<file path="src/rtl/fetch_predict_ctrl.sv">
// Fetch next-PC controller: gates BTB hits with a 2-bit BHT, carries predictions F->D->E, resolves in E.
// Zero-bubble correct taken redirect, two-bubble mispredict; stalls hold F/D and bubble E, flush beats stall.
module fetch_predict_ctrl #(
    parameter int          W_PC     = 8,
    parameter int          N_BHT    = 16,
    parameter logic [31:0] RESET_PC = 32'h0
) (
    input  logic            clk,
    input  logic            reset,
    input  logic            stallF,
    input  logic            stallD,
    input  logic            btb_hit,
    input  logic [31:0]     btb_bta,
    input  logic            branchE,
    input  logic            branchTakenE,
    input  logic [31:0]     aluBranchAddress,
    output logic [31:0]     pcF,
    output logic [W_PC-1:0] btb_pc,
    output logic            predictTakenF,
    output logic            branchPredictedE,
    output logic [31:0]     pcOfAluBranchAddress,
    output logic            mispredictE,
    output logic            flushD,
    output logic            flushE,
    output logic [15:0]     mispredictCount
);
    localparam int IW = $clog2(N_BHT);

    typedef struct packed {
        logic          valid;
        logic [31:0]   pc;
        logic          pred;
        logic [31:0]   predBta;
        logic [IW-1:0] bhtIdx;
    } stage_t;

    stage_t        regD;
    stage_t        regE;
    logic [1:0]    bht [N_BHT];
    logic [IW-1:0] idxF;
    logic [31:0]   pcPlus4E;
    logic [31:0]   recoveryPc;
    logic [31:0]   pcNext;
    logic          wrongTarget;

    assign idxF          = pcF[IW+1:2];
    assign btb_pc        = pcF[W_PC-1:0];
    assign predictTakenF = btb_hit & bht[idxF][1];

    assign pcPlus4E             = regE.pc + 32'd4;
    assign pcOfAluBranchAddress = pcPlus4E;
    assign branchPredictedE     = regE.valid & regE.pred;

    // A predicted-taken branch that goes elsewhere is as wrong as a direction miss.
    assign wrongTarget = branchTakenE & regE.pred & (regE.predBta != aluBranchAddress);
    assign mispredictE = regE.valid & branchE & ((branchTakenE != regE.pred) | wrongTarget);
    assign flushD      = mispredictE;
    assign flushE      = mispredictE;
    assign recoveryPc  = branchTakenE ? aluBranchAddress : pcPlus4E;

    always_comb begin
        pcNext = pcF + 32'd4;
        if (mispredictE) begin
            pcNext = recoveryPc;
        end else if (stallF) begin
            pcNext = pcF;
        end else if (predictTakenF) begin
            pcNext = btb_bta;
        end
    end

    always_ff @(posedge clk) begin
        if (reset) begin
            pcF             <= RESET_PC;
            regD            <= '0;
            regE            <= '0;
            mispredictCount <= 16'd0;
            for (int i = 0; i < N_BHT; i++) begin
                bht[i] <= 2'b01;
            end
        end else begin
            pcF <= pcNext;

            if (flushD) begin
                regD.valid <= 1'b0;
            end else if (!stallD) begin
                regD <= '{valid: 1'b1, pc: pcF, pred: predictTakenF, predBta: btb_bta, bhtIdx: idxF};
            end

            if (flushE || stallD) begin
                regE.valid <= 1'b0;
            end else begin
                regE <= regD;
            end

            if (mispredictE && mispredictCount != 16'hFFFF) begin
                mispredictCount <= mispredictCount + 16'd1;
            end

            // Same-cycle F reads of this index see the old counter value.
            if (regE.valid && branchE) begin
                if (branchTakenE) begin
                    if (bht[regE.bhtIdx] != 2'b11) begin
                        bht[regE.bhtIdx] <= bht[regE.bhtIdx] + 2'b01;
                    end
                end else if (bht[regE.bhtIdx] != 2'b00) begin
                    bht[regE.bhtIdx] <= bht[regE.bhtIdx] - 2'b01;
                end
            end
        end
    end
endmodule

</file>
<file path="config.mk">
export PLATFORM = ihp-sg13g2
export DESIGN_NAME = fetch_predict_ctrl
export DESIGN_NICKNAME = d
export VERILOG_FILES = /design/src/rtl/fetch_predict_ctrl.sv
export SDC_FILE = /design/constraint.sdc
export NUM_CORES = 1
export LEC_CHECK = 0
export ABC_AREA = 1
export CORE_MARGIN = 18
export CORE_UTILIZATION = 63
export DETAILED_ROUTE_END_ITERATION = 16
export DONT_BUFFER_PORTS = 1
export PLACE_DENSITY = 0.82
export SLEW_MARGIN = 20
export SYNTH_ARGS = -nofsm -noshare
export SYNTH_HDL_FRONTEND = slang
export SYNTH_SLANG_ARGS = --single-unit
</file>
<file path="constraint.sdc">
create_clock -name clk -period 3.1 [get_ports clk]
set_input_delay 0.62 -clock clk [delete_from_list [all_inputs] [get_ports clk]]
set_output_delay 0.62 -clock clk [all_outputs]
set_load 0.02 [all_outputs]
</file>
<file path="ihp-sg13g2_excerpts/config.mk">
# Excerpt of ihp-sg13g2/config.mk
# A value set with ?= is a default, which the design's own settings replace.
export DONT_USE_CELLS += \
sg13g2_lgcp_1 \
sg13g2_sighold \
sg13g2_slgcp_1 \
sg13g2_dfrbp_2
export IO_PLACER_V ?= Metal2
export IO_PLACER_H ?= Metal3
export MIN_ROUTING_LAYER    ?= Metal2
export MAX_ROUTING_LAYER    ?= Metal5
</file>
<file path="ihp-sg13g2_excerpts/tech.lef">
# Excerpt of ihp-sg13g2/lef/sg13g2_tech.lef
LAYER Metal1
  TYPE ROUTING ;
  DIRECTION HORIZONTAL ;
  PITCH 0.42 ;
  WIDTH 0.16 ;
END Metal1
LAYER Metal2
  TYPE ROUTING ;
  DIRECTION VERTICAL ;
  PITCH 0.48 ;
  WIDTH 0.20 ;
END Metal2
LAYER Metal3
  TYPE ROUTING ;
  DIRECTION HORIZONTAL ;
  PITCH 0.42 ;
  WIDTH 0.20 ;
END Metal3
LAYER Metal4
  TYPE ROUTING ;
  DIRECTION VERTICAL ;
  PITCH 0.48 ;
  WIDTH 0.20 ;
END Metal4
LAYER Metal5
  TYPE ROUTING ;
  DIRECTION HORIZONTAL ;
  PITCH 0.42 ;
  WIDTH 0.20 ;
END Metal5
# Excerpt of ihp-sg13g2/lef/sg13g2_stdcell.lef
SITE CoreSite
  CLASS CORE ;
  SIZE 0.48 BY 3.78 ;
END CoreSite
</file>
<file path="ihp-sg13g2_excerpts/setRC.tcl">
# Excerpt of ihp-sg13g2/setRC.tcl
# Resistance in kohm and capacitance in pF, per um of wire. Final timing uses extracted values instead.
set_layer_rc -layer Metal2 -resistance 2.53519E-03 -capacitance 1.69121E-04
set_layer_rc -layer Metal3 -resistance 1.54329E-03 -capacitance 1.82832E-04
set_layer_rc -layer Metal4 -resistance 6.31424E-04 -capacitance 1.66454E-04
set_layer_rc -layer Metal5 -resistance 6.84051E-04 -capacitance 8.57431E-05
set_wire_rc -signal -resistance 2.07259E-03 -capacitance 1.73072E-04
set_wire_rc -clock -resistance 2.48603E-03 -capacitance 1.44812E-04
</file>
<file path="ihp-sg13g2_excerpts/cells.lib">
/* Parts of the Liberty data used for synthesis and timing (excerpt, values as in the source). It
   holds, for a selection of cell families, the type with the most instances after synthesis of run
   1. It also covers part of the worst setup path after synthesis of run 1. Some of that path's arcs
   have their delay table, with only the index points near the path's slews and loads. Further
   tables are examples, with their first few index points only. Other cells, attributes and tables
   are omitted. */
/* ihp-sg13g2/lib/sg13g2_stdcell_typ_1p20V_25C.lib */
library (sg13g2_stdcell_typ_1p20V_25C) {
  delay_model : table_lookup;
  capacitive_load_unit (1,pf);
  leakage_power_unit : "1pW";
  time_unit : "1ns";
  voltage_unit : "1V";
  input_threshold_pct_fall : 50;
  input_threshold_pct_rise : 50;
  nom_temperature : 25;
  nom_voltage : 1.2;
  output_threshold_pct_fall : 50;
  output_threshold_pct_rise : 50;
  slew_lower_threshold_pct_fall : 20;
  slew_lower_threshold_pct_rise : 20;
  slew_upper_threshold_pct_fall : 80;
  slew_upper_threshold_pct_rise : 80;
  operating_conditions (sg13g2_stdcell_typ_1p20V_25C) {
    process : 1;
    temperature : 25;
    voltage : 1.2;
  }
  lu_table_template (TIMING_DELAY_7x7ds1) {
    variable_1 : input_net_transition;
    variable_2 : total_output_net_capacitance;
  }
  power_lut_template (passive_POWER_7x1ds1) {
    variable_1 : input_transition_time;
  }
  cell (sg13g2_a21oi_1) {
    area : 9.072;
    cell_leakage_power : 114.477;
    pin (Y) {
      direction : "output";
      function : "!((A1*A2)+B1)";
      max_capacitance : 0.3;
    }
    pin (A1) {
      direction : "input";
      capacitance : 0.00301392;
    }
    pin (A2) {
      direction : "input";
      capacitance : 0.00304949;
    }
    pin (B1) {
      direction : "input";
      capacitance : 0.00287829;
    }
  }
  cell (sg13g2_buf_16) {
    area : 45.36;
    pin (X) {
      direction : "output";
      function : "A";
      max_capacitance : 4.8;
      timing () {
        related_pin : "A";
        timing_sense : positive_unate;
        timing_type : combinational;
        cell_rise (TIMING_DELAY_7x7ds1) {
          index_1 ("0.0186, 0.0966");
          index_2 ("0.001, 0.3744");
          values ( \
            "0.0559696, 0.129942", \
            "0.09361, 0.168776" \
          );
        }
      }
    }
    pin (A) {
      direction : "input";
      capacitance : 0.0170499;
    }
  }
  cell (sg13g2_dfrbpq_1) {
    area : 48.9888;
    cell_leakage_power : 510.516;
    pin (Q) {
      direction : "output";
      function : "IQ";
      max_capacitance : 0.3;
      timing () {
        related_pin : "CLK";
        timing_sense : non_unate;
        timing_type : rising_edge;
        cell_rise (TIMING_DELAY_7x7ds1) {
          index_1 ("0.0186, 0.0966");
          index_2 ("0.001, 0.0234");
          values ( \
            "0.156312, 0.221556", \
            "0.193883, 0.259702" \
          );
        }
      }
    }
    pin (CLK) {
      direction : "input";
      capacitance : 0.00276968;
      internal_power () {
        rise_power (passive_POWER_7x1ds1) {
          index_1 ("0.0186, 0.0966");
          values ( \
            "0.0110468, 0.0106605" \
          );
        }
      }
    }
    pin (D) {
      direction : "input";
      capacitance : 0.00141962;
    }
    pin (RESET_B) {
      direction : "input";
      capacitance : 0.00508666;
    }
    ff (IQ,IQN) {
      clear : "RESET_B'";
      clocked_on : "CLK";
      next_state : "D";
    }
  }
  cell (sg13g2_inv_1) {
    area : 5.4432;
    cell_leakage_power : 63.0032;
    pin (Y) {
      direction : "output";
      function : "!(A)";
      max_capacitance : 0.3;
    }
    pin (A) {
      direction : "input";
      capacitance : 0.00286745;
    }
  }
  cell (sg13g2_nand2_1) {
    area : 7.2576;
    pin (Y) {
      direction : "output";
      function : "!(A*B)";
      max_capacitance : 0.3;
      timing () {
        related_pin : "A";
        timing_sense : negative_unate;
        timing_type : combinational;
        cell_rise (TIMING_DELAY_7x7ds1) {
          index_1 ("0.0186, 0.0966");
          index_2 ("0.001, 0.0234, 0.039");
          values ( \
            "0.022718, 0.0868603, 0.130096", \
            "0.0437056, 0.129513, 0.174291" \
          );
        }
        cell_fall (TIMING_DELAY_7x7ds1) {
          index_1 ("0.0186, 0.0966");
          index_2 ("0.001, 0.0234");
          values ( \
            "0.0301493, 0.124142", \
            "0.0529312, 0.165599" \
          );
        }
      }
    }
    pin (A) {
      direction : "input";
      capacitance : 0.00288593;
    }
    pin (B) {
      direction : "input";
      capacitance : 0.00297812;
    }
  }
  cell (sg13g2_nand3_1) {
    area : 9.072;
    pin (Y) {
      direction : "output";
      function : "!(A*B*C)";
      max_capacitance : 0.3;
      timing () {
        related_pin : "A";
        timing_sense : negative_unate;
        timing_type : combinational;
        cell_fall (TIMING_DELAY_7x7ds1) {
          index_1 ("0.174, 0.3294, 0.6408");
          index_2 ("0.001, 0.0234");
          values ( \
            "0.0856332, 0.252329", \
            "0.108146, 0.311207", \
            "0.140848, 0.401689" \
          );
        }
      }
    }
    pin (A) {
      direction : "input";
      capacitance : 0.00287977;
    }
    pin (B) {
      direction : "input";
      capacitance : 0.00300949;
    }
    pin (C) {
      direction : "input";
      capacitance : 0.00297917;
    }
  }
  cell (sg13g2_nand4_1) {
    area : 10.8864;
    pin (Y) {
      direction : "output";
      function : "!(A*B*C*D)";
      max_capacitance : 0.3;
      timing () {
        related_pin : "A";
        timing_sense : negative_unate;
        timing_type : combinational;
        cell_fall (TIMING_DELAY_7x7ds1) {
          index_1 ("0.0186, 0.0966, 0.174");
          index_2 ("0.001, 0.0234");
          values ( \
            "0.0571422, 0.23621", \
            "0.0832838, 0.269501", \
            "0.101703, 0.302745" \
          );
        }
      }
    }
    pin (A) {
      direction : "input";
      capacitance : 0.00287103;
    }
    pin (B) {
      direction : "input";
      capacitance : 0.00301034;
    }
    pin (C) {
      direction : "input";
      capacitance : 0.00302907;
    }
    pin (D) {
      direction : "input";
      capacitance : 0.00299934;
    }
  }
  cell (sg13g2_nor2_2) {
    area : 10.8864;
    pin (Y) {
      direction : "output";
      function : "!(A+B)";
      max_capacitance : 0.3;
      timing () {
        related_pin : "B";
        timing_sense : negative_unate;
        timing_type : combinational;
        cell_rise (TIMING_DELAY_7x7ds1) {
          index_1 ("0.0186, 0.0966, 0.174");
          index_2 ("0.001, 0.0234");
          values ( \
            "0.0310609, 0.0993172", \
            "0.0515849, 0.133242", \
            "0.062146, 0.161613" \
          );
        }
      }
    }
    pin (A) {
      direction : "input";
      capacitance : 0.00580332;
    }
    pin (B) {
      direction : "input";
      capacitance : 0.00560432;
    }
  }
}
</file>
; Use of the excerpt's cells after synthesis of run 1
[synth_cell_usage]
columns = cell, count, total_area_um2
row1 = inv_1, 228, 1241.0
row2 = a21oi_1, 223, 2023.1
row3 = dfrbpq_1, 220, 10777.5
row4 = nand2_1, 128, 929.0
row5 = nand3_1, 55, 499.0
row6 = nand4_1, 20, 217.7
row7 = buf_16, 1, 45.4
row8 = nor2_2, 1, 10.9
row9 = types not in the excerpt (24), 605, 5697.6
row10 = total, 1481, 21441.1

; Cell delays on the worst setup path before layout of run 1
; Ideal clock, no wire load.
[synth_path_start]
kind = register -> output
launch_clk_at_ns = 0.0000
[synth_path_arcs]
columns = cell, arc, edges, input_transition_ns, fanout, load_pF, cell_delay_ns, t_out_ns
row1 = dfrbpq_1, CLK->Q, rise->rise, 0.0000, 1, 0.0173, 0.1948, 0.1948
row2 = buf_16, A->X, rise->rise, 0.0798, 6, 0.0234, 0.0900, 0.2848
row3 = nand2_2, A->Y, rise->fall, 0.0227, 5, 0.0177, 0.0661, 0.3509
row4 = nor2_2, B->Y, fall->rise, 0.0642, 5, 0.0170, 0.0973, 0.4482
row5 = nand4_1, A->Y, rise->fall, 0.0927, 3, 0.0136, 0.1867, 0.6349
row6 = nor3_2, C->Y, fall->rise, 0.1874, 4, 0.0137, 0.1499, 0.7848
row7 = nand4_1, A->Y, rise->fall, 0.1422, 4, 0.0156, 0.2207, 1.0056
row8 = nor3_2, C->Y, fall->rise, 0.2127, 3, 0.0110, 0.1411, 1.1467
row9 = nand4_1, A->Y, rise->fall, 0.1307, 3, 0.0133, 0.1974, 1.3441
row10 = nor3_2, C->Y, fall->rise, 0.1894, 5, 0.0174, 0.1694, 1.5135
row11 = nand4_1, A->Y, rise->fall, 0.1636, 3, 0.0133, 0.2086, 1.7221
row12 = nor3_2, C->Y, fall->rise, 0.1938, 7, 0.0226, 0.1969, 1.9191
row13 = nand3_1, A->Y, rise->fall, 0.1936, 1, 0.0028, 0.1026, 2.0216
row14 = nand2_1, A->Y, fall->rise, 0.0780, 2, 0.0058, 0.0561, 2.0778
row15 = nand2_1, A->Y, rise->fall, 0.0454, 1, 0.0200, 0.1231, 2.2009
[synth_path_end]
t_arrival_ns = 2.2009
required_time_ns = 2.4800
setup_slack_ns = 0.2791

==> results of run 1 <==
## cells by family (layout without fill, tap and decap cells)
kind of cell | after synthesis | in the layout | share of synthesized area, %
DFF | 220 | 220 | 50.3
AOI/OAI and AO/OA | 501 | 501 | 22.1
muxes | 1 | 1 | 0.0846
other | 1 | 220 | 0.0338
and+or+nand+nor | 391 | 391 | 15.1
xor gates and xnor gates | 36 | 36 | 2.44
buffers and inverters | 331 | 421 | 9.90
## layer usage
layer	global-route usage, %	share of wire (%)	up-vias
Metal2	30.9	47	5020
Metal1	-	-	5498
Metal3	22.4	47	476
Metal5	0.173	0.47	-
Metal4	0.689	6.2	14
## worst max-delay path by stage
stage	start	end	cells after the start
after detailed placement	regE[41]	pcOfAluBranchAddress[31]	13
after floorplan	regE[41]	pcOfAluBranchAddress[30]	14
after global placement	regE[41]	pcOfAluBranchAddress[30]	13
final	regE[42]	pcOfAluBranchAddress[13]	20
after CTS	regE[41]	pcOfAluBranchAddress[31]	15
after global routing	regE[42]	pcOfAluBranchAddress[13]	20
## worst max-delay path: cells and delay by family (launching register included)
kind,cells,cell delay [ns]
buf+inv,13,0.96
flops,1,0.21
simple gates,6,0.87
compound gates,1,0.09
## cells in the final DEF, fill, tap and decap left out, types with 10 or more instances in the layout
master    synthesis  routed
a21oi_1         223     223
buf_1            92     153
nor3_1           24      24
inv_1           228     228
buf_16            1      28
nor2_1          100      99
a22oi_1          38      38
xor2_1           11      11
xnor2_1          25      25
o21ai_1         212     212
tiehi             1     220
nand4_1          20      20
dfrbpq_1        220     218
nand2_1         128     124
nor2b_1          21      21
a21o_1           10      10
nand3_1          55      55
a221oi_1         12      12
nand2b_1         12      12
## area by class of cell
type | count | area (sq um)
flip-flops and latches | 220 | 10800
fillers | 1548 | 8600
multi-input cells | 929 | 8550
tie cells | 220 | 1600
clock buffers | 33 | 1390
inverters | 229 | 1250
repair buffers | 158 | 1170
clock inverters | 1 | 10.9
## report_power, final
group,internal (mW),switching (mW),total (mW)
logic,0.146,0.359,0.505
registers,3.99,0.0919,4.08
clock network,1.43,0.805,2.23
## registers in the layout, summed over array words and instances, names as in the netlist, named ones only
signal / count
regE: 66
bht: 32
pcF: 32
regD: 66
mispredictCount: 16
## per-stage QoR
stage	total power, mW	utilization (%)	cells	cell area [sq um]	setup WS [ns]
2_1_floorplan	4.46	-	1700	23000	0.279
3_3_place_gp	4.58	69.2	1724	23100	0.109
3_5_place_dp	4.60	69.2	1724	23100	0.0324
4_1_cts	6.81	73.5	1763	24500	0.0119
5_1_grt	6.98	74.2	1790	24800	-0.0871
6_report	6.82	74.2	1790	24800	0.0854
## synth_stat cells, types with 5 or more instances
cell | number | area share, %
a221oi_1 | 12 | 0.81
nor4_1 | 8 | 0.41
a21o_1 | 10 | 0.59
a21oi_2 | 6 | 0.41
buf_1 | 92 | 3.1
dfrbpq_1 | 220 | 50
xnor2_1 | 25 | 1.7
buf_4 | 5 | 0.34
a22oi_1 | 38 | 1.9
nand4_1 | 20 | 1.0
nand2b_1 | 12 | 0.51
nand3_1 | 55 | 2.3
nand2_1 | 128 | 4.3
nor2_1 | 100 | 3.4
nor2b_1 | 21 | 0.89
and2_1 | 8 | 0.34
nor3_2 | 7 | 0.53
inv_1 | 228 | 5.8
nor3_1 | 24 | 1.0
a21oi_1 | 223 | 9.4
o21ai_1 | 212 | 9.0
xor2_1 | 11 | 0.74
## what timing repair did
action	4_1_cts	5_1_grt
setup buffers	5	27
endpoints found under the setup margin	6	13
gates resized for setup	0	7
hold buffers	0	0
pin swaps	4	10
cloned	0	0
==> out/qor.yml, run 1 <==
via_count: 11008
synth_area_sq_um: 21400
cts_tree: "built"
drt_wl_total_um: 49900
io_pins: 164
nNetsFinal: 1862
dr.pass1.iters: 5
r2r_setup_slack_ns: 0.32
cts-root-buf: "buf_8"
hp-start: "regD[69]"
antenna_found_initial: 0
synthCells: 1481
grt_max_degree: 53
die_w_um: 220
die_area_sq_um: 48600
fin_crit_ns: 3.01
worst_pin_slew_ns: 0.382
timing.rr.start: "pcF[2]"
fmax_ghz: 0.332
post-route-period-util_pct: 97.2
setup_violations: 0
hold_end: "regE[69]"
reg2reg_to: "pcF[31]"
drv_slew: 0
outcome: "complete, no violations"
syn2layout_area_growth_pct: 15.4
rows: 48
wl_per_cell_um: 27.9
end_kind: "output pin"
ff2ff_path_depth: 17
grt_overflow: 0
cp_data_required_time_ns: 2.48
skew_ns: 0.00896
gp_congestion: 0.543
clkTransAtPathRegs_ns: 0.03
diodes: 0
fin_tns_setup_ns: 0
grt_pass1_vias: 10561
slowest_stage: "nor2b_1"
drv_fanout: 0
crit_chain: "nand2_2 -> nor2_2 -> nand4_1 -> nor3_2 -> buf_1 -> buf_1 -> buf_1 -> buf_1 -> buf_1 -> buf_1 -> buf_1 -> buf_1 -> buf_1 -> buf_1 -> buf_1 -> buf_1 -> buf_1 -> and2_1 -> a21oi_1 -> nor2b_1"
start_util_pct: 64.3
slew_headroom_pct: 84.8
htreeDepth: 2
vdd_ir_drop_max_v: 0.00365
synth.distinct_cells: 32
insertion_delay_ns: 0.30
power.leakage_nw: 663
path_class: "reg -> out"
cts.sinks: 220
hold_class: "reg -> reg"
cts_made_buffers: 33
fp.dieH_um: 220
wl_metal3_um: 23300
drive_gt1_share_pct: 3.58
coreArea_sq_um: 33400
grt_util_all_layers_pct: 13.3
cap_viol_max_count: 0
num_tap_cells: 0
dp_hpwl_um: 40300
ys_warn_count: 1
hold_viol: 0
synth_seq_cells: 220
min_path_cells: 2
path_common_cell: "buf_1"
cpPeakStageDelay_ns: 0.27
port_buffers: 0
seq_area_frac_synth_pct: 50.3
cts.path.max_buffers: 3
drc: 0
start_kind: "flip-flop"
p_per_area_nw_per_um2: 276
avgSynthCellArea_sq_um: 14.5
worst_hold_slack_ns: 0.278
crit_fanout: 6
cp_data_arrival_time_ns: 2.39
ys.flop_type: "dfrbpq_1"
grt_pass1_wl_um: 74400
via_per_inst: 6.15
wl_metal4_um: 3080
wl_metal2_um: 23300
drt_iter0_markers: 723
postRouteAntennaNets: 0
(Power assumes the default switching activity.)
==> inputs of run 2 (changes only) <==
CORE_ASPECT_RATIO = 0.75   (was default)
REMOVE_ABC_BUFFERS = 1   (was default)
SLEW_MARGIN = default   (was 20)
==> out/qor.yml, run 2 (synthesis gave the netlist of run 1 again) <==
syn2layout_area_growth_pct: 16.7
end_kind: "flip-flop"
pwr-share-comb_pct: 7.4
start_kind: "flip-flop"
die_w_um: 249
worst_pin_slew_ns: 0.335
swShare_pct: 18.4
grt_max_degree: 53
layout_commonest_cell: "inv_1"
power.total_mw: 6.83
slew_headroom_pct: 86.6
insertion_delay_ns: 0.31
use_metal4_pct: 0.719
cts-root-buf: "buf_8"
fp.dieH_um: 196
io_pins: 164
dpl_cell_area_sq_um: 23100
via_per_inst: 6.08
setup_ws_ns: -0.0121
grt_pass1_vias: 10870
wl_metal2_um: 23200
drt_wl_total_um: 49000
p_clk_share_pct: 32.9
coreArea_sq_um: 33800
die_area_sq_um: 48800
fmax_ghz: 0.321
nNetsFinal: 1889
vdd_ir_drop_max_v: 0.00499
rows: 42
cts.path.max_buffers: 3
cp_data_required_time_ns: 3.28
p_per_area_nw_per_um2: 273
wl_metal4_um: 2800
start_util_pct: 63.5
violations: "setup timing"
hold_viol: 0
drv_slew: 0
hold_class: "reg -> reg"
clkTransAtPathRegs_ns: 0.03
grt_util_all_layers_pct: 13.0
wl_metal3_um: 23000
drive_gt1_share_pct: 4.18
gp_congestion: 0.522
dr.pass1.iters: 5
cts.sinks: 220
largestRegisters: "regD: 66 flops, regE: 66 flops"
antenna_found_initial: 0
slowest_stage: "dfrbpq_2"
path_common_cell: "buf_1"
grt_overflow: 0
pre_cts_slack_ns: -0.0843
cpPeakStageDelay_ns: 0.19
wl_per_cell_um: 27.0
skew_ns: 0.00758
rsz0062_at_grt: "yes"
netSwitchingPower_mw: 1.26
postRouteAntennaNets: 0
placed_cells: 1724
intPower_mw: 5.57
final_cell_mix: "inv_1 (227), a21oi_1 (223), tiehi (220), dfrbpq_1 (218), o21ai_1 (212)"
drc: 0
cts_tree: "built"
via_count: 11047
p_seq_share_pct: 59.8
cts_made_buffers: 33
final_cells: 1817
dp_hpwl_um: 37800
port_buffers: 0
fin_crit_ns: 3.11
path_class: "reg -> reg"
htreeDepth: 2
fin_util_pct: 74.1
num_tap_cells: 0
min_path_cells: 2
setup_violations: 1
grt-busiest-layer: "Metal2"
drv_fanout: 0
outcome: "finished, violations left"
diodes: 0
drt_iter0_markers: 741
use_metal3_pct: 21.9
grt_use_metal2_pct: 30.2
grt_pass1_wl_um: 74600
crit_fanout: 4
ff2ff_path_depth: 30
cap_viol_max_count: 0
ctsHoldBuffers: 0
post-route-period-util_pct: 100
cp_data_arrival_time_ns: 3.29
fin_area_sq_um: 25000
power.leakage_nw: 676
[run 2: cell count changes in the layout (fill, tap and decap cells not counted), sizes merged]
| cell | previous run | this run |
|---|---|---|
| buf | 191 | 218 |
[run 2: path summary, 6_finish.rpt]
path	from	to	slack (ns)
worst min-delay path	regD[69]	regE[69]	0.28
worst min register to register	regD[69]	regE[69]	0.28
worst max register to register	regE[39]	pcF[31]	-0.01
worst max-delay path	regE[39]	pcF[31]	-0.01
[run 2: metrics by stage]
stage               TNS (ns)  hold WS (ns)
detailed placement    -0.675         0.270
CTS                        0         0.278
floorplan            -550.12         0.256
global route          -0.746         0.296
global placement           0         0.265
finish               -0.0121         0.281
[run 2: timing repair]
item                                    4_1_cts  5_1_grt
setup buffers                                56       16
pin swaps                                    11       15
endpoints found under the setup margin        8       14
resized for setup                             2       15
gates cloned                                  0        0
[run 2: per-layer routing]
metal   vias up  part of all wire (%)
Metal1     5540                     -
Metal2     5059                    47
Metal3      444                    47
Metal4        4                   5.7
Metal5        -                 0.035
[run 2: final cells by class]
class | instances | area [sq um]
Timing Repair Buffer | 185 | 1420
Multi-Input combinational cell | 929 | 8560
Sequential cell | 220 | 10800
Clock buffer | 33 | 1390
Tie cell | 220 | 1600
Clock inverter | 1 | 10.9
Fill cell | 1550 | 8740
Inverter | 229 | 1260
[run 2: critical path: cells and delay by family (launching register included)]
family | cells | cell delay, ns
AO/OA/AOI/OAI | 2 | 0.15
buffers and inverters | 16 | 1.35
flip-flops | 1 | 0.19
AND/OR/NAND/NOR | 12 | 1.27
[run 2: power by group through the flow]
stage               registers, mW  logic [mW]  clock network (mW)
finish                       4.08       0.502                2.24
global route                 4.09       0.562                2.36
CTS                          4.08       0.487                2.25
detailed placement           4.11       0.482                   0
global placement             4.10       0.467                   0
floorplan                    4.09       0.355                   0
